Note: the PDK is modified. The flow below ran on IHP SG13G2 with a modified .lib file, in which the cells' delays, pin capacitances and power were randomly rescaled. The results are therefore not those of the original IHP SG13G2. The other PDK files (.lef, .gds, wire RC) are unchanged.

### config.mk
export PLATFORM = ihp-sg13g2
export DESIGN_NAME = vbuf_ctrl
export DESIGN_NICKNAME = d
export VERILOG_FILES = /design/src/rtl/vbuf_pkg.sv /design/src/rtl/vbuf_rd_lat_pipe.sv /design/src/rtl/vbuf_ctrl.sv
export SDC_FILE = /design/constraint.sdc
export NUM_CORES = 1
export LEC_CHECK = 0
export ABC_AREA = 1
export BUFFER_PORTS_ARGS = -buffer_cell sg13g2_buf_2
export CAP_MARGIN = 15
export CORE_MARGIN = 20
export CORE_UTILIZATION = 49
export CTS_BUF_LIST = sg13g2_buf_4
export CTS_CLUSTER_SIZE = 6
export DETAILED_ROUTE_END_ITERATION = 10
export GPL_TIMING_DRIVEN = 0
export LIB_FILES = /design/modified/sg13g2_stdcell_typ_1p20V_25C.lib
export PLACE_DENSITY = 0.71
export SETUP_SLACK_MARGIN = 0.4
export SKIP_LAST_GASP = 1
export SLEW_MARGIN = 20
export SYNTH_ARGS = -nofsm -noshare
export SYNTH_HDL_FRONTEND = slang
export SYNTH_SLANG_ARGS = --single-unit
export TNS_END_PERCENT = 100
### constraint.sdc
create_clock -name clk -period 1.2 [get_ports clk]
set_clock_uncertainty 0.1 [all_clocks]
set_input_delay 0 -clock clk [delete_from_list [all_inputs] [get_ports clk]]
set_output_delay 0 -clock clk [all_outputs]
set_load 0.005 [all_outputs]
### src/rtl/vbuf_pkg.sv
// rtl/vbuf_pkg.sv - shared state type and buffer geometry for the vertical ifmap buffer
package vbuf_pkg;

  localparam int COL_NUM    = 32;
  localparam int FIFO_DEPTH = 4;

  typedef enum logic [2:0] {
    IDLE,
    RD,
    LD_WAIT,
    PE_WAIT,
    SHIFT,
    FIN
  } vbuf_state_e;

endpackage

### src/rtl/vbuf_rd_lat_pipe.sv
// rtl/vbuf_rd_lat_pipe.sv - RD_LAT-stage delay line aligning glb_rd_en with returned GLB data
module vbuf_rd_lat_pipe #(
  parameter int RD_LAT = 2
) (
  input  logic clk,
  input  logic reset,
  input  logic strobe,
  output logic delayed
);

  logic [RD_LAT-1:0] stages;

  // Shift the read strobe through RD_LAT stages; reset empties the line.
  always_ff @(posedge clk) begin
    if (reset) begin
      stages <= '0;
    end else begin
      stages <= (stages << 1) | RD_LAT'(strobe);
    end
  end

  assign delayed = stages[RD_LAT-1];

endmodule

### src/rtl/vbuf_ctrl.sv
// rtl/vbuf_ctrl.sv - per-tile GLB read / buffer load / shift-out sequencer (optional VBUF_CTRL_PERF_EN stall counter)
module vbuf_ctrl
  import vbuf_pkg::*;
#(
  parameter int RD_LAT = 2,
  parameter int ADDR_W = 16,
  parameter int TILE_W = 10
) (
  input  logic              clk,
  input  logic              reset,
  input  logic              start,
  input  logic [ADDR_W-1:0] cfg_base_addr,
  input  logic [TILE_W-1:0] cfg_num_tiles,
  input  logic              pe_ready,
  output logic              glb_rd_en,
  output logic [ADDR_W-1:0] glb_rd_addr,
  output logic              store_ifmap_f,
  output logic              ifmap_out_f,
  output logic              busy,
  output logic              done
`ifdef VBUF_CTRL_PERF_EN
  ,
  output logic [31:0]       perf_stall_cnt
`endif
);

  localparam int COL_W = $clog2(COL_NUM);
  localparam int CNT_W = 8;

  vbuf_state_e       state;
  vbuf_state_e       state_nx;
  logic [COL_W-1:0]  col;
  logic [TILE_W-1:0] tile;
  logic [TILE_W-1:0] num_tiles;
  logic [ADDR_W-1:0] addr;
  logic [CNT_W-1:0]  cnt;
  logic              col_last;
  logic              shift_last;
  logic              tile_last;

  assign col_last   = (col == COL_W'(COL_NUM - 1));
  assign shift_last = (cnt == CNT_W'(FIFO_DEPTH - 1));
  assign tile_last  = ((tile + TILE_W'(1)) == num_tiles);

  // State register.
  always_ff @(posedge clk) begin
    if (reset) begin
      state <= IDLE;
    end else begin
      state <= state_nx;
    end
  end

  // Next-state logic; LD_WAIT covers the read-latency tail so PE_WAIT lands on the last store.
  always_comb begin
    state_nx = state;
    case (state)
      IDLE: begin
        if (start) begin
          state_nx = (cfg_num_tiles == '0) ? FIN : RD;
        end
      end
      RD: begin
        if (col_last) begin
          state_nx = (RD_LAT > 1) ? LD_WAIT : PE_WAIT;
        end
      end
      LD_WAIT: begin
        if (cnt == CNT_W'(RD_LAT - 2)) begin
          state_nx = PE_WAIT;
        end
      end
      PE_WAIT: begin
        if (pe_ready) begin
          state_nx = SHIFT;
        end
      end
      SHIFT: begin
        if (shift_last) begin
          state_nx = tile_last ? FIN : RD;
        end
      end
      FIN: begin
        state_nx = IDLE;
      end
      default: begin
        state_nx = IDLE;
      end
    endcase
  end

  // Config capture, column/tile counters and the running GLB address (base + tile*COL_NUM + col).
  always_ff @(posedge clk) begin
    if (reset) begin
      addr      <= '0;
      num_tiles <= '0;
      tile      <= '0;
      col       <= '0;
      cnt       <= '0;
    end else begin
      case (state)
        IDLE: begin
          if (start) begin
            addr      <= cfg_base_addr;
            num_tiles <= cfg_num_tiles;
            tile      <= '0;
            col       <= '0;
            cnt       <= '0;
          end
        end
        RD: begin
          addr <= addr + ADDR_W'(1);
          col  <= col_last ? '0 : col + COL_W'(1);
          cnt  <= '0;
        end
        LD_WAIT: begin
          cnt <= cnt + CNT_W'(1);
        end
        PE_WAIT: begin
          cnt <= '0;
        end
        SHIFT: begin
          if (shift_last) begin
            cnt  <= '0;
            tile <= tile + TILE_W'(1);
          end else begin
            cnt <= cnt + CNT_W'(1);
          end
        end
        default: begin
          cnt <= '0;
        end
      endcase
    end
  end

  vbuf_rd_lat_pipe #(
    .RD_LAT (RD_LAT)
  ) u_rd_lat_pipe (
    .clk     (clk),
    .reset   (reset),
    .strobe  (glb_rd_en),
    .delayed (store_ifmap_f)
  );

  assign glb_rd_en   = (state == RD);
  assign glb_rd_addr = addr;
  assign ifmap_out_f = (state == SHIFT);
  assign busy        = (state != IDLE);
  assign done        = (state == FIN);

`ifdef VBUF_CTRL_PERF_EN
  // Saturating count of PE_WAIT cycles spent with the PE array not ready.
  always_ff @(posedge clk) begin
    if (reset) begin
      perf_stall_cnt <= '0;
    end else if (state == IDLE && start) begin
      perf_stall_cnt <= '0;
    end else if (state == PE_WAIT && !pe_ready && perf_stall_cnt != '1) begin
      perf_stall_cnt <= perf_stall_cnt + 32'd1;
    end
  end
`endif

endmodule

### ihp-sg13g2_excerpts/config.mk
# From ihp-sg13g2/config.mk (excerpt)
# The design's config.mk overrides what is set with ?=.
export DONT_USE_CELLS += \
sg13g2_lgcp_1 \
sg13g2_sighold \
sg13g2_slgcp_1 \
sg13g2_dfrbp_2
export IO_PLACER_V ?= Metal2
export IO_PLACER_H ?= Metal3
export CORE_MARGIN ?= 17.5
export PLACE_DENSITY ?= 0.65
export MIN_ROUTING_LAYER    ?= Metal2
export MAX_ROUTING_LAYER    ?= Metal5
### ihp-sg13g2_excerpts/tech.lef
# From ihp-sg13g2/lef/sg13g2_tech.lef (excerpt)
LAYER Metal2
  TYPE ROUTING ;
  DIRECTION VERTICAL ;
  PITCH 0.48 ;
  WIDTH 0.20 ;
END Metal2
LAYER Metal3
  TYPE ROUTING ;
  DIRECTION HORIZONTAL ;
  PITCH 0.42 ;
  WIDTH 0.20 ;
END Metal3
LAYER Metal4
  TYPE ROUTING ;
  DIRECTION VERTICAL ;
  PITCH 0.48 ;
  WIDTH 0.20 ;
END Metal4
LAYER Metal5
  TYPE ROUTING ;
  DIRECTION HORIZONTAL ;
  PITCH 0.42 ;
  WIDTH 0.20 ;
END Metal5
# From ihp-sg13g2/lef/sg13g2_stdcell.lef (excerpt)
SITE CoreSite
  CLASS CORE ;
  SIZE 0.48 BY 3.78 ;
END CoreSite
### ihp-sg13g2_excerpts/setRC.tcl
# From ihp-sg13g2/setRC.tcl (excerpt)
# Resistance in kohm and capacitance in pF, per um of wire. Final timing uses extracted values instead.
set_layer_rc -layer Metal2 -resistance 2.53519E-03 -capacitance 1.69121E-04
set_layer_rc -layer Metal3 -resistance 1.54329E-03 -capacitance 1.82832E-04
set_layer_rc -layer Metal4 -resistance 6.31424E-04 -capacitance 1.66454E-04
set_layer_rc -layer Metal5 -resistance 6.84051E-04 -capacitance 8.57431E-05
set_wire_rc -signal -resistance 2.07259E-03 -capacitance 1.73072E-04
set_wire_rc -clock -resistance 2.48603E-03 -capacitance 1.44812E-04
### ihp-sg13g2_excerpts/modified/cells.lib
/* modified .lib: these are not the original PDK's values */
/* Excerpt of the modified library that the flow read. It holds, for a selection of cell families,
   the type with the most instances after synthesis of the first run. It also covers part of the
   worst setup path after layout of the first run. Some of that path's arcs have their delay table,
   with only the index points near the path's slews and loads. The other tables are samples, cut to
   their first index points. Everything else is left out. */
/* /design/modified/sg13g2_stdcell_typ_1p20V_25C.lib (modified) */
library (sg13g2_stdcell_typ_1p20V_25C) {
  delay_model : table_lookup;
  capacitive_load_unit (1,pf);
  leakage_power_unit : "1pW";
  time_unit : "1ns";
  voltage_unit : "1V";
  nom_voltage : 1.2;
  power_lut_template (POWER_7x7ds1) {
    variable_1 : input_transition_time;
    variable_2 : total_output_net_capacitance;
  }
  lu_table_template (TIMING_DELAY_7x7ds1) {
    variable_1 : input_net_transition;
    variable_2 : total_output_net_capacitance;
  }
  power_lut_template (passive_POWER_7x1ds1) {
    variable_1 : input_transition_time;
  }
  cell (sg13g2_a21o_1) {
    area : 12.7008;
    cell_leakage_power : 64.9014;
    pin (X) {
      direction : "output";
      function : "((A1*A2)+B1)";
      timing () {
        related_pin : "A1";
        timing_sense : positive_unate;
        timing_type : combinational;
        cell_rise (TIMING_DELAY_7x7ds1) {
          index_1 ("0.0186, 0.0966, 0.174");
          index_2 ("0.001, 0.0234, 0.039");
          values ( \
            "0.0613842, 0.11511, 0.148559", \
            "0.0886487, 0.142469, 0.175903", \
            "0.107971, 0.162645, 0.196104" \
          );
        }
      }
    }
    pin (A1) {
      direction : "input";
      capacitance : 0.00274476;
    }
    pin (A2) {
      direction : "input";
      capacitance : 0.00283541;
    }
    pin (B1) {
      direction : "input";
      capacitance : 0.00265795;
    }
  }
  cell (sg13g2_buf_1) {
    area : 7.2576;
    cell_leakage_power : 37.5078;
    pin (X) {
      direction : "output";
      function : "A";
    }
    pin (A) {
      direction : "input";
      capacitance : 0.00230866;
    }
  }
  cell (sg13g2_buf_2) {
    area : 9.072;
    pin (X) {
      direction : "output";
      function : "A";
      timing () {
        related_pin : "A";
        timing_sense : positive_unate;
        timing_type : combinational;
        cell_fall (TIMING_DELAY_7x7ds1) {
          index_1 ("0.0186, 0.0966");
          index_2 ("0.001, 0.0468");
          values ( \
            "0.0579953, 0.11644", \
            "0.0924623, 0.152142" \
          );
        }
      }
    }
    pin (A) {
      direction : "input";
      capacitance : 0.00267165;
    }
  }
  cell (sg13g2_dfrbpq_1) {
    area : 48.9888;
    cell_leakage_power : 347.151;
    pin (Q) {
      direction : "output";
      function : "IQ";
    }
    pin (CLK) {
      direction : "input";
      capacitance : 0.00321283;
      internal_power () {
        rise_power (passive_POWER_7x1ds1) {
          index_1 ("0.0186, 0.0966, 0.174");
          values ( \
            "0.0121515, 0.0117266, 0.0117556" \
          );
        }
      }
    }
    pin (D) {
      direction : "input";
      capacitance : 0.00164676;
    }
    pin (RESET_B) {
      direction : "input";
      capacitance : 0.00590053;
    }
    ff (IQ,IQN) {
      clear : "RESET_B'";
      clocked_on : "CLK";
      next_state : "D";
    }
  }
  cell (sg13g2_dfrbpq_2) {
    area : 50.8032;
    pin (Q) {
      direction : "output";
      function : "IQ";
      timing () {
        related_pin : "CLK";
        timing_sense : non_unate;
        timing_type : rising_edge;
        cell_rise (TIMING_DELAY_7x7ds1) {
          index_1 ("0.0186, 0.0966, 0.174");
          index_2 ("0.001, 0.0468");
          values ( \
            "0.113886, 0.162687", \
            "0.139419, 0.188214", \
            "0.156886, 0.20567" \
          );
        }
      }
    }
    pin (CLK) {
      direction : "input";
      capacitance : 0.00322371;
    }
    pin (D) {
      direction : "input";
      capacitance : 0.001651;
    }
    pin (RESET_B) {
      direction : "input";
      capacitance : 0.00595164;
    }
    ff (IQ,IQN) {
      clear : "RESET_B'";
      clocked_on : "CLK";
      next_state : "D";
    }
  }
  cell (sg13g2_inv_1) {
    area : 5.4432;
    cell_leakage_power : 45.3623;
    pin (Y) {
      direction : "output";
      function : "!(A)";
      timing () {
        related_pin : "A";
        timing_sense : negative_unate;
        timing_type : combinational;
        cell_fall (TIMING_DELAY_7x7ds1) {
          index_1 ("0.0186, 0.0966");
          index_2 ("0.001, 0.0234");
          values ( \
            "0.012328, 0.0447319", \
            "0.0246042, 0.073067" \
          );
        }
      }
      internal_power () {
        related_pin : "A";
        rise_power (POWER_7x7ds1) {
          index_1 ("0.0186, 0.0966");
          index_2 ("0.001, 0.0234");
          values ( \
            "0.00159429, 0.00205016", \
            "0.00159382, 0.00179639" \
          );
        }
      }
    }
    pin (A) {
      direction : "input";
      capacitance : 0.00367034;
    }
  }
  cell (sg13g2_nand2_1) {
    area : 7.2576;
    cell_leakage_power : 33.3107;
    pin (Y) {
      direction : "output";
      function : "!(A*B)";
      internal_power () {
        related_pin : "B";
        rise_power (POWER_7x7ds1) {
          index_1 ("0.0186, 0.0966");
          index_2 ("0.001, 0.0234");
          values ( \
            "0.00191815, 0.00206323", \
            "0.00176814, 0.00192937" \
          );
        }
      }
    }
    pin (A) {
      direction : "input";
      capacitance : 0.00334768;
    }
    pin (B) {
      direction : "input";
      capacitance : 0.00345462;
    }
  }
  cell (sg13g2_nand4_1) {
    area : 10.8864;
    pin (Y) {
      direction : "output";
      function : "!(A*B*C*D)";
      timing () {
        related_pin : "A";
        timing_sense : negative_unate;
        timing_type : combinational;
        cell_fall (TIMING_DELAY_7x7ds1) {
          index_1 ("0.0186, 0.0966");
          index_2 ("0.001, 0.0234, 0.039");
          values ( \
            "0.0359996, 0.148812, 0.22599", \
            "0.0524688, 0.169786, 0.247253" \
          );
        }
      }
    }
    pin (A) {
      direction : "input";
      capacitance : 0.00333039;
    }
    pin (B) {
      direction : "input";
      capacitance : 0.00349199;
    }
    pin (C) {
      direction : "input";
      capacitance : 0.00351372;
    }
    pin (D) {
      direction : "input";
      capacitance : 0.00347923;
    }
  }
  cell (sg13g2_nor2_1) {
    area : 7.2576;
    cell_leakage_power : 54.7295;
    pin (Y) {
      direction : "output";
      function : "!(A+B)";
    }
    pin (A) {
      direction : "input";
      capacitance : 0.00270621;
    }
    pin (B) {
      direction : "input";
      capacitance : 0.00259796;
    }
  }
  cell (sg13g2_nor2_2) {
    area : 10.8864;
    pin (Y) {
      direction : "output";
      function : "!(A+B)";
      timing () {
        related_pin : "B";
        timing_sense : negative_unate;
        timing_type : combinational;
        cell_rise (TIMING_DELAY_7x7ds1) {
          index_1 ("0.0186, 0.0966, 0.174");
          index_2 ("0.001, 0.0234, 0.039");
          values ( \
            "0.0313715, 0.10031, 0.146425", \
            "0.0521007, 0.134574, 0.181724", \
            "0.0627675, 0.163229, 0.214549" \
          );
        }
      }
    }
    pin (A) {
      direction : "input";
      capacitance : 0.00516495;
    }
    pin (B) {
      direction : "input";
      capacitance : 0.00498784;
    }
  }
  cell (sg13g2_o21ai_1) {
    area : 9.072;
    cell_leakage_power : 73.4512;
    pin (Y) {
      direction : "output";
      function : "!((A1+A2)*B1)";
      timing () {
        related_pin : "A1";
        timing_sense : negative_unate;
        timing_type : combinational;
        cell_fall (TIMING_DELAY_7x7ds1) {
          index_1 ("0.0186, 0.0966");
          index_2 ("0.001, 0.0234");
          values ( \
            "0.0273422, 0.0834166", \
            "0.0431952, 0.104167" \
          );
        }
      }
    }
    pin (A1) {
      direction : "input";
      capacitance : 0.00296696;
    }
    pin (A2) {
      direction : "input";
      capacitance : 0.00293973;
    }
    pin (B1) {
      direction : "input";
      capacitance : 0.00282447;
    }
  }
  cell (sg13g2_tiehi) {
    area : 7.2576;
    cell_leakage_power : 36.001;
    pin (L_HI) {
      direction : "output";
      function : "1";
    }
  }
  cell (sg13g2_xnor2_1) {
    area : 14.5152;
    cell_leakage_power : 132.442;
    pin (Y) {
      direction : "output";
      function : "!(A^B)";
      timing () {
        related_pin : "A";
        timing_sense : non_unate;
        timing_type : combinational;
        cell_rise (TIMING_DELAY_7x7ds1) {
          index_1 ("0.0186, 0.0966, 0.174");
          index_2 ("0.001, 0.0234, 0.039");
          values ( \
            "0.0359014, 0.123034, 0.182389", \
            "0.0540789, 0.144265, 0.20386", \
            "0.0653712, 0.162602, 0.222712" \
          );
        }
      }
    }
    pin (A) {
      direction : "input";
      capacitance : 0.00607153;
    }
    pin (B) {
      direction : "input";
      capacitance : 0.00549537;
    }
  }
}
The following results are with the modified .lib, not the original.
# == After elaboration in Yosys (flattened, before gate mapping) ==
# Cells that the tools add are included.
# Widths: inputs -> output; s select.
# totals
reg_bits,54
inputBits,30
out_inout_bits,21
elab_cells,54
# classes
n_addsub,4
eq_ne,13
n_mux,19
bitwise,1
reduce_logical,10
# op_table
operator,count
$pmux 16 s2,1
$pmux 8 s3,1
$mux 3,7
$mux 10,2
$pmux 10 s2,1
$add 16x1->16 const B,1
$mux 16,1
$mux 8,2
$pmux 3 s5,1
$add 10x1->10 const B,1
$eq 10x10->1,1
$logic_not 10->1,1
$mux 5,2
$pmux 5 s2,1
$add 8x1->8 const B,1
$eq 8x2->1 const B,1
$logic_not 8->1,1
$ne 2x2->1 const B,4
$eq 3x2->1 const B,2
$eq 3x3->1 const B,2
$add 5x1->5 const B,1
$eq 5x5->1 const B,1
$reduce_and 5->1,1
$reduce_and 2->1,2
other kinds (7),8

# == Longest topological paths before layout ==
# Gate-level depths: netlist of the first run.
# logic_depth
word_depth,5
mapped_depth,15
mapped_depth_nobuf,15

# == Cells and area by module ==
# A second synthesis of the first run with hierarchy kept.
# hier_totals
hier_cells,447
area_unflattened_um2,5896.8
# modules_own_cells
mod,n_inst,cells_each,area_per_inst_um2,seq_area_each_um2
vbuf_ctrl,1,439,5758.9,2547.4
vbuf_rd_lat_pipe,1,8,137.9,98.0

# == Least setup slack after synthesis of the first run ==
# OpenSTA, ideal clock, no wires.
# synth_timing
path_type,register -> register
startpoint,reg addr[1] (netlist: glb_rd_addr[1])
endpoint,reg addr[14] (netlist: glb_rd_addr[14])
setup_ns,0.077
arrival_ns,0.875
required_ns,1.023
slack_ns,0.148
stages_incl_launch_ff,15
n_path_buf,0
synth_period_minus_slack_ns,1.052
cell_sequence,dfrbpq_1 -> nand3_1 -> inv_1 -> nand4_1 -> inv_1 -> nand4_1 -> inv_1 -> nand4_1 -> nor2_2 -> nand2_1 -> xnor2_1 -> o21ai_1 -> nand2_1 -> nand2_1 -> inv_1
# synth_between
elab_chain_len,2
# synth_rtl
element,line_no,text
from (decl),vbuf_ctrl.sv:35,logic [ADDR_W-1:0] addr;
from (signal assigned),vbuf_ctrl.sv:104,addr <= cfg_base_addr;
from (signal assigned),vbuf_ctrl.sv:112,addr <= addr + ADDR_W'(1);
$add 16x1->16,vbuf_ctrl.sv:112,
$pmux 16 s2,vbuf_ctrl.sv:101,case (state)
# No other way between the ends.
# A chain may end at the register's enable or synchronous reset.

# == Final worst setup path of the first run ==
# layout_timing
startpoint,reg addr[2] (netlist: glb_rd_addr[2])
endpoint,reg addr[6] (netlist: glb_rd_addr[6])
# The elaborated chain is that of the path after synthesis.

# == The excerpt's cells in the synthesized netlist of the first run ==
# synth_cell_usage
cell_type,count,area_um2
inv_1,108,587.9
nand2_1,86,624.2
dfrbpq_1,54,2645.4
o21ai_1,52,471.7
a21o_1,24,304.8
xnor2_1,13,188.7
nand4_1,10,108.9
nor2_1,8,58.1
buf_1,6,43.5
buf_2,2,18.1
nor2_2,1,10.9
tiehi,1,7.3
types not in the excerpt (11),79,801.9
all cells,444,5871.4

# == Cell delays on the worst setup path of the routed design of the first run ==
# With extracted wires. A load is pins plus wire; the timer also models wire resistance, so a delay can differ from the table's value at that load.
# layout_path_start
path_type,register -> register
launch_clk_at_ns,0.2269
# layout_path_arcs
cell_type,arc,edge_in_out,wire_delay_in_ns,in_slew_ns,fanout,output_load_pF,cell_delay_ns,t_out_ns
dfrbpq_2,CLK to Q,rise to rise,0.0000,0.0557,2,0.0118,0.1375,0.3644
nand3_1,C to Y,rise to fall,0.0002,0.0258,2,0.0093,0.0693,0.4339
inv_1,A to Y,fall to rise,0.0001,0.0614,2,0.0073,0.0328,0.4668
nand4_1,A to Y,rise to fall,0.0000,0.0273,2,0.0161,0.1142,0.5810
buf_1,A to X,fall to fall,0.0002,0.1289,1,0.0074,0.1047,0.6860
buf_1,A to X,fall to fall,0.0001,0.0334,1,0.0036,0.0621,0.7482
buf_1,A to X,fall to fall,0.0000,0.0207,1,0.0044,0.0589,0.8071
buf_2,A to X,fall to fall,0.0001,0.0224,1,0.0069,0.0672,0.8744
nor2_2,B to Y,fall to rise,0.0001,0.0226,2,0.0093,0.0582,0.9326
buf_1,A to X,rise to rise,0.0001,0.0556,1,0.0105,0.0886,1.0213
o21ai_1,A1 to Y,rise to fall,0.0002,0.0492,2,0.0157,0.0715,1.0930
nand2_1,B to Y,fall to rise,0.0003,0.0639,1,0.0071,0.0387,1.1320
nand3_1,A to Y,rise to fall,0.0001,0.0306,1,0.0094,0.0629,1.1950
nand2_1,A to Y,fall to rise,0.0002,0.0624,1,0.0088,0.0384,1.2336
inv_1,A to Y,rise to fall,0.0001,0.0465,1,0.0075,0.0278,1.2614
# layout_capture
arrival_ns,1.2615
required_ns,1.2644
slack_ns,0.0029

The following results are with the modified .lib, not the original.
==> results of run 1 <==
## Yosys cell counts (all sizes together), types with 6 or more instances
master,instances
a21o,24
buf,11
dfrbpq,54
inv,108
nand2,86
nand2b,19
nand3,41
nand4,10
nor2,9
o21ai,52
xnor2,13
xor2,6
## power breakdown
group	switching, mW	internal [mW]
registers	0.227	3.27
clock network	0.461	0.242
logic	1.74	1.63
## critical path, delay by kind of cell (launching register included)
family | cells | cell delay (ns)
AO/OA/AOI/OAI | 1 | 0.07
buffers and inverters | 7 | 0.44
flip-flops | 1 | 0.14
AND/OR/NAND/NOR | 6 | 0.38
## how the worst max path moves through the flow
stage                              endpoint  slack, ns  depth (start not counted)
3_3_place_gp   glb_rd_addr[14]$_SDFFE_PP0P_       0.02                         14
4_1_cts        glb_rd_addr[14]$_SDFFE_PP0P_       0.12                         14
3_5_place_dp            col[0]$_SDFFE_PP0P_      -0.27                         11
6_report        glb_rd_addr[6]$_SDFFE_PP0P_      0.003                         14
5_1_grt        glb_rd_addr[15]$_SDFFE_PP0P_      -0.06                         15
2_1_floorplan  glb_rd_addr[14]$_SDFFE_PP0P_       0.15                         14
## layout make-up
| type | count | area (sq um) |
|---|---|---|
| sequential | 54 | 2660 |
| multi-input combinational | 270 | 2610 |
| fill | 451 | 2430 |
| timing repair buffer | 203 | 2340 |
| inverter | 108 | 635 |
| tie | 54 | 392 |
| buffer | 11 | 288 |
| clock buffer | 9 | 131 |
| clock inverter | 7 | 38.1 |
## registers in the layout, indices dropped and copies added (netlist names)
signal and flops:
num_tiles 10, col 5, glb_rd_addr 16, state 3
tile 10, u_rd_lat_pipe.stages 2, cnt 8
## timing repair
action / 4_1_cts / 5_1_grt
setup buffers: 83 / 25
endpoints found under the hold margin: 38 / 2
setup endpoints to repair: 53 / 56
pin swaps: 27 / 29
gates resized for setup: 57 / 45
## stage by stage
| step | util | worst slack, ns |
|---|---|---|
| after floorplan | - | 0.154 |
| after global placement | 0.591 | 0.0222 |
| after detailed placement | 0.601 | -0.268 |
| after CTS | 0.741 | 0.121 |
| after global routing | 0.789 | -0.0636 |
| final | 0.789 | 0.00286 |
## metal layers
metal	part of all wire	wire, um	track usage	vias up
Metal1	-	-	-	1919
Metal2	0.54	8810	0.250	1781
Metal3	0.38	6170	0.124	245
Metal4	0.088	1440	0.00231	2
Metal5	0.0018	29	0	-
## logic make-up after synthesis
logic type,Yosys count,share of synthesized area
other,1,0.00124
xor gates and xnor gates,19,0.0470
DFF,54,0.451
buffers and inverters,119,0.121
AOI/OAI and AO/OA,78,0.136
and+or+nand+nor,173,0.244
==> impl_metrics.csv, run 1 <==
group,metric,value,unit
route,wire_per_inst,23.0,um
clock_tree,cts_buffers,9,
status,outcome,"finished, violations left",
worst_setup_path,r2r_end,"glb_rd_addr[6]$_SDFFE_PP0P_",
global_routing,overflow,0,
die,tap_cells,0,
synthesis,yosysTopAreaCellShare,0.451,
worst_hold_path,min_from,"start",
job,cap_violations,0,
worst_setup_path,worstSetupEndpointType,"register",
final_layout,drive_gt1_frac,0.204,
route,drtIter0Drc,354,
sta,finalSetupViolations,0,
synthesis,synthCells,444,
clock_tree,path_clk_slew,0.06,ns
die,core-area,0.0115,sq mm
route,firstDrtPassIters,5,
clock_tree,htree_levels,3,
worst_setup_path,r2r_start,"glb_rd_addr[2]$_SDFFE_PP0P_",
die,start_util,0.509,
sta,slew_violations,0,
final_layout,stdcell_area,0.00910,sq mm
final_layout,antennaDiodeCount,0,
sta,finalCritPeriodShare,0.998,
worst_setup_path,reg2reg_depth,14,
final_layout,area_growth,55.0,%
die,ios,51,
sta,hold_violations,2,
worst_setup_path,crit_chain,"nand3_1 -> inv_1 -> nand4_1 -> buf_1 -> buf_1 -> buf_1 -> buf_2 -> nor2_2 -> buf_1 -> o21ai_1 -> nand2_1 -> nand3_1 -> nand2_1 -> inv_1",
synthesis,ys_top_cells_by_area,"dfrbpq_1 45%, nand2_1 11%, inv_1 10%",
sta,fin_hold_ws,-0.0239,ns
sta,rsz0062_at_grt,"true",
worst_setup_path,critPathMaxFanout,2,
final_layout,final_cell_mix,"105 x inv_1, 93 x buf_1, 74 x nand2_1",
worst_setup_path,cp-start-kind,"register",
worst_setup_path,cp_slowest_cell,"dfrbpq_2",
clock_tree,cts.path.max_buffers,2,
final_layout,layout_commonest_cell,"inv_1",
clock_tree,cts_hold_buf,29,
worst_hold_path,whs_path_depth,6,
place,io_buffers,50,
worst_setup_path,crit_type,"reg2reg",
sta,drv_fanout,0,
worst_setup_path,crit_required,1.26,ns
worst_hold_path,hold_class,"in2reg",
sta,period_minus_slack,1.20,ns
synthesis,synth_area,0.00587,sq mm
worst_setup_path,cp_data_arrival_time,1.26,ns
global_routing,grt_pass1_vias,3541,
global_routing,antenna_found_initial,0,
pwr,power_density,833,mW/mm^2
synthesis,yosysTopAreaCell,"dfrbpq_1",
sta,fmax,835,MHz
worst_setup_path,slowest_delay,0.14,ns
place,postPlaceCellArea,0.00693,sq mm
sta,relSlewSlack,0.902,
route,detail-route-antenna-nets,0,
synthesis,synth_flop_cell,"dfrbpq_1",
clock_tree,cts_sinks,54,
synthesis,ys_types,23,
worst_setup_path,crit_path_start,"glb_rd_addr[2]$_SDFFE_PP0P_",
worst_setup_path,cpMostUsedCell,"buf_1",
synthesis,seq_area_frac_synth,0.451,
sta,tns,0,ns
pwr,power.leakage,128,nW
global_routing,grt_pass1_wl,22600,um
place,dpl.hpwl,9960,um
synthesis,ys_warn_count,1,
global_routing,grt_max_degree,9,
route,via_count,3947,
final_layout,finalNetCount,741,
sta,worstMarginPinSlew,0.245,ns
worst_setup_path,r2r_setup_slack,0.003,ns
status,violations,"hold timing",
global_routing,grt.total_usage,0.0900,
place,gp_congestion,0.477,
route,wl,16400,um
clock_tree,cts_tree,"done",
worst_hold_path,worstHoldEndpoint,"cnt[0]$_SDFFE_PP0P_",
route,drc_errors,0,
route,drt-vias-per-instance,5.51,
pwr,ir_drop,10.1,mV
clock_tree,clkLatencyLatePin,0.23,ns
synthesis,ys_seq_elements,54,
synthesis,avgSynthCellArea,13.2,sq um
final_layout,final_cells,716,
die,dieArea,0.0223,sq mm
die,die_width,149,um
clock_tree,cts_root_buf,"buf_4",
pwr,power,7.58,mW
die,die_h,149,um
die,row_count,28,
place,dp_cells,563,
No activity file was read; power rests on OpenSTA's default activity.
==> run 2, diff against run 1 <==
ABC_AREA = unset   (was 1)
The following results are with the modified .lib, not the original.
==> run 2 against run 1 <==
Net effect:
- the flow finishes with violations (setup timing)
- critical path depth down 6
- combinational power is 75% lower
- core utilization grew 1.5 points
- global-route usage increased by 0.89 points
- clock power barely moved
- synthesized cell count is 13% lower
- sequential share of layout area is 0.37 points lower
- sequential power decreased by 19%
- critical path type unchanged
- largest power group unchanged
==> impl_metrics.csv, run 2 <==
group,metric,value,unit
status,outcome,"finished, violations left",
status,violations,"setup timing",
die,tap_cells,0,
final_layout,final_cell_mix,"70 x buf_2, 65 x buf_1, 54 x tiehi",
sta,worstMarginPinSlew,0.214,ns
synthesis,ys_top_cells_by_area,"dfrbpq_1 46%, a21oi_1 7.2%, nand2_1 5.4%",
die,start_util,0.506,
clock_tree,clkLatencyLatePin,0.23,ns
die,ios,51,
clock_tree,htree_levels,3,
sta,fmax,807,MHz
global_routing,grt_pass1_wl,24500,um
synthesis,ys_warn_count,1,
sta,period_minus_slack,1.24,ns
synthesis,ys_seq_elements,54,
final_layout,area_growth,58.8,%
die,dieArea,0.0222,sq mm
synthesis,yosysTopAreaCellShare,0.455,
synthesis,synth_xor_area_frac,0.0425,
worst_hold_path,min_from,"start",
worst_setup_path,critPathMaxFanout,5,
worst_hold_path,whs_path_depth,6,
route,wire_per_inst,26.0,um
final_layout,final_cells,641,
place,gp_congestion,0.533,
synthesis,synth_top_cells_by_count,"54 x dfrbpq_1, 46 x a21oi_1, 43 x nand2_1",
sta,finalSetupViolations,8,
route,drc_errors,0,
die,row_count,28,
global_routing,antenna_found_initial,0,
die,core-area,0.0115,sq mm
final_layout,finalNetCount,667,
global_routing,overflow,0,
sta,rsz0062_at_grt,"true",
sta,drv_fanout,0,
sta,setup_slack,-0.0388,ns
worst_setup_path,r2r_setup_slack,-0.04,ns
clock_tree,path_clk_slew,0.06,ns
route,wl_metal4,1570,um
final_layout,antennaDiodeCount,0,
synthesis,avgSynthCellArea,15.0,sq um
worst_hold_path,hold_class,"in2reg",
synthesis,seq_area_frac_synth,0.455,
pwr,power.leakage,118,nW
synthesis,synth_flop_cell,"dfrbpq_1",
final_layout,fin_util,0.804,
route,drt-vias-per-instance,6.05,
sta,hold_violations,0,
clock_tree,cts_buffers,9,
pwr,power,4.38,mW
worst_setup_path,crit_required,1.25,ns
route,via_count,3878,
worst_setup_path,crit_type,"reg2reg",
worst_setup_path,crit_chain,"or4_1 -> nor4_2 -> a21oi_2 -> buf_2 -> buf_8 -> nor2_2 -> mux2_1 -> nor2_1",
die,die_width,149,um
sta,tns,-0.185,ns
synthesis,yosysTopAreaCell,"dfrbpq_1",
global_routing,grt_pass1_vias,3634,
sta,finalCritPeriodShare,1.03,
worst_hold_path,worstHoldEndpoint,"tile[1]$_SDFFE_PP0P_",
place,dpl.hpwl,9790,um
die,die_h,149,um
worst_setup_path,r2r_start,"cnt[3]$_SDFFE_PP0P_",
worst_setup_path,cp_data_arrival_time,1.29,ns
global_routing,grt_max_degree,9,
route,detail-route-antenna-nets,0,
worst_setup_path,cp_slowest_cell,"or4_1",
route,drt-metal2-wl,8730,um
pwr,power_density,475,mW/mm^2
route,wl,16600,um
clock_tree,cts_tree,"done",
synthesis,muxShareOfSynthArea,0.0159,
worst_setup_path,slowest_delay,0.17,ns
worst_setup_path,reg2reg_depth,8,
synthesis,synth_area,0.00581,sq mm
worst_setup_path,cp_top_family,"simple AND/OR/NAND/NOR gates",
route,metal3_length,6330,um
synthesis,ys_types,32,
global_routing,grt.total_usage,0.0989,
job,cap_violations,0,
pwr,ir_drop,6.96,mV
worst_setup_path,r2r_end,"tile[0]$_SDFFE_PP0P_",
final_layout,largest_reg_flops,16,
synthesis,yosysMostFrequentCell,"dfrbpq_1",
clock_tree,cts.path.max_buffers,2,
final_layout,drive_gt1_frac,0.301,
route,drtIter0Drc,506,
route,firstDrtPassIters,5,
worst_setup_path,path_buf_inv,2,
sta,relSlewSlack,0.915,
clock_tree,cts_root_buf,"buf_4",
worst_setup_path,path_depth,8,
synthesis,synthSimpleGateAreaFrac,0.281,
synthesis,synth_comb_area_leader,"simple AND/OR/NAND/NOR gates",
synthesis,synthCells,388,
clock_tree,cts_sinks,54,
synthesis,synth_compound_area_frac,0.163,
final_layout,layout_commonest_cell,"buf_2",
place,io_buffers,50,
worst_setup_path,cp-start-kind,"register",
place,dp_cells,509,
worst_setup_path,worstSetupEndpointType,"register",
sta,slew_violations,0,
run 2: cell count changes in the layout (fill, tap and decap cells not counted), moves of 11 or more:
cell	previous run	this run
o21ai_1	52	18
a21o_1	24	8
nand2_1	74	37
nand2b_1	17	4
inv_1	105	20
a21oi_1	1	36
a21oi_2	0	11
buf_1	93	65
nand3_1	41	12
buf_8	11	23
nor2_1	1	22
run 2: logic make-up after synthesis:
family	Yosys count
XOR/XNOR	17
flip-flops	54
multiplexers	5
other	1
AO/OA/AOI/OAI	93
buffers and inverters	36
AND/OR/NAND/NOR	182
run 2: area by class of cell:
| cell class | instances | area, sq um |
|---|---|---|
| sequential | 54 | 2670 |
| clock inverter | 6 | 32.7 |
| timing repair buffer | 185 | 2360 |
| buffer | 20 | 367 |
| multi-input combinational | 297 | 3190 |
| tie | 54 | 392 |
| inverter | 16 | 94.3 |
| fill | 447 | 2250 |
| clock buffer | 9 | 131 |
run 2: report_power, final:
group | internal, mW | total [mW] | switching [mW]
Combinational | 0.427 | 0.829 | 0.402
Clock | 0.239 | 0.704 | 0.465
Sequential | 2.79 | 2.85 | 0.0580
run 2: how the worst max path moves through the flow:
stage,endpoint,startpoint
floorplan,state[2]$_SDFFE_PP0P_,cnt[5]$_SDFFE_PP0P_
global placement,state[2]$_SDFFE_PP0P_,cnt[4]$_SDFFE_PP0P_
detailed placement,state[2]$_SDFFE_PP0P_,cnt[4]$_SDFFE_PP0P_
CTS,state[2]$_SDFFE_PP0P_,cnt[2]$_SDFFE_PP0P_
global route,state[2]$_SDFFE_PP0P_,cnt[3]$_SDFFE_PP0P_
finish,tile[0]$_SDFFE_PP0P_,cnt[3]$_SDFFE_PP0P_
run 2: timing repair:
action                                  4_1_cts  5_1_grt
pin swaps                                    38       19
hold endpoints to repair                     38        6
gates cloned                                  0        0
hold buffers                                 28        1
setup buffers                                76       13
gates resized for setup                     102       32
endpoints found under the setup margin       57       58
run 2: worst min-delay path: cells and delay by family:
family,cells,cell delay (ns)
buffers and inverters,3,0.22
AND/OR/NAND/NOR,1,0.05
AO/OA/AOI/OAI,2,0.09
run 2: routing by layer:
layer,part of all wire,global-route usage,vias up
Metal5,0.00048,0,-
Metal4,0.094,0.00570,4
Metal3,0.38,0.130,233
Metal2,0.52,0.279,1772
Metal1,-,-,1869
run 2: stage by stage:
step	setup WS, ns	cell area [sq um]	hold slack, ns
CTS	-0.00259	9000	0.0104
detailed placement	-0.220	6990	0.0392
global route	-0.0995	9230	0.0408
floorplan	-0.0145	6410	-0.0286
global placement	-0.200	6860	0.0384
finish	-0.0388	9230	0.0372
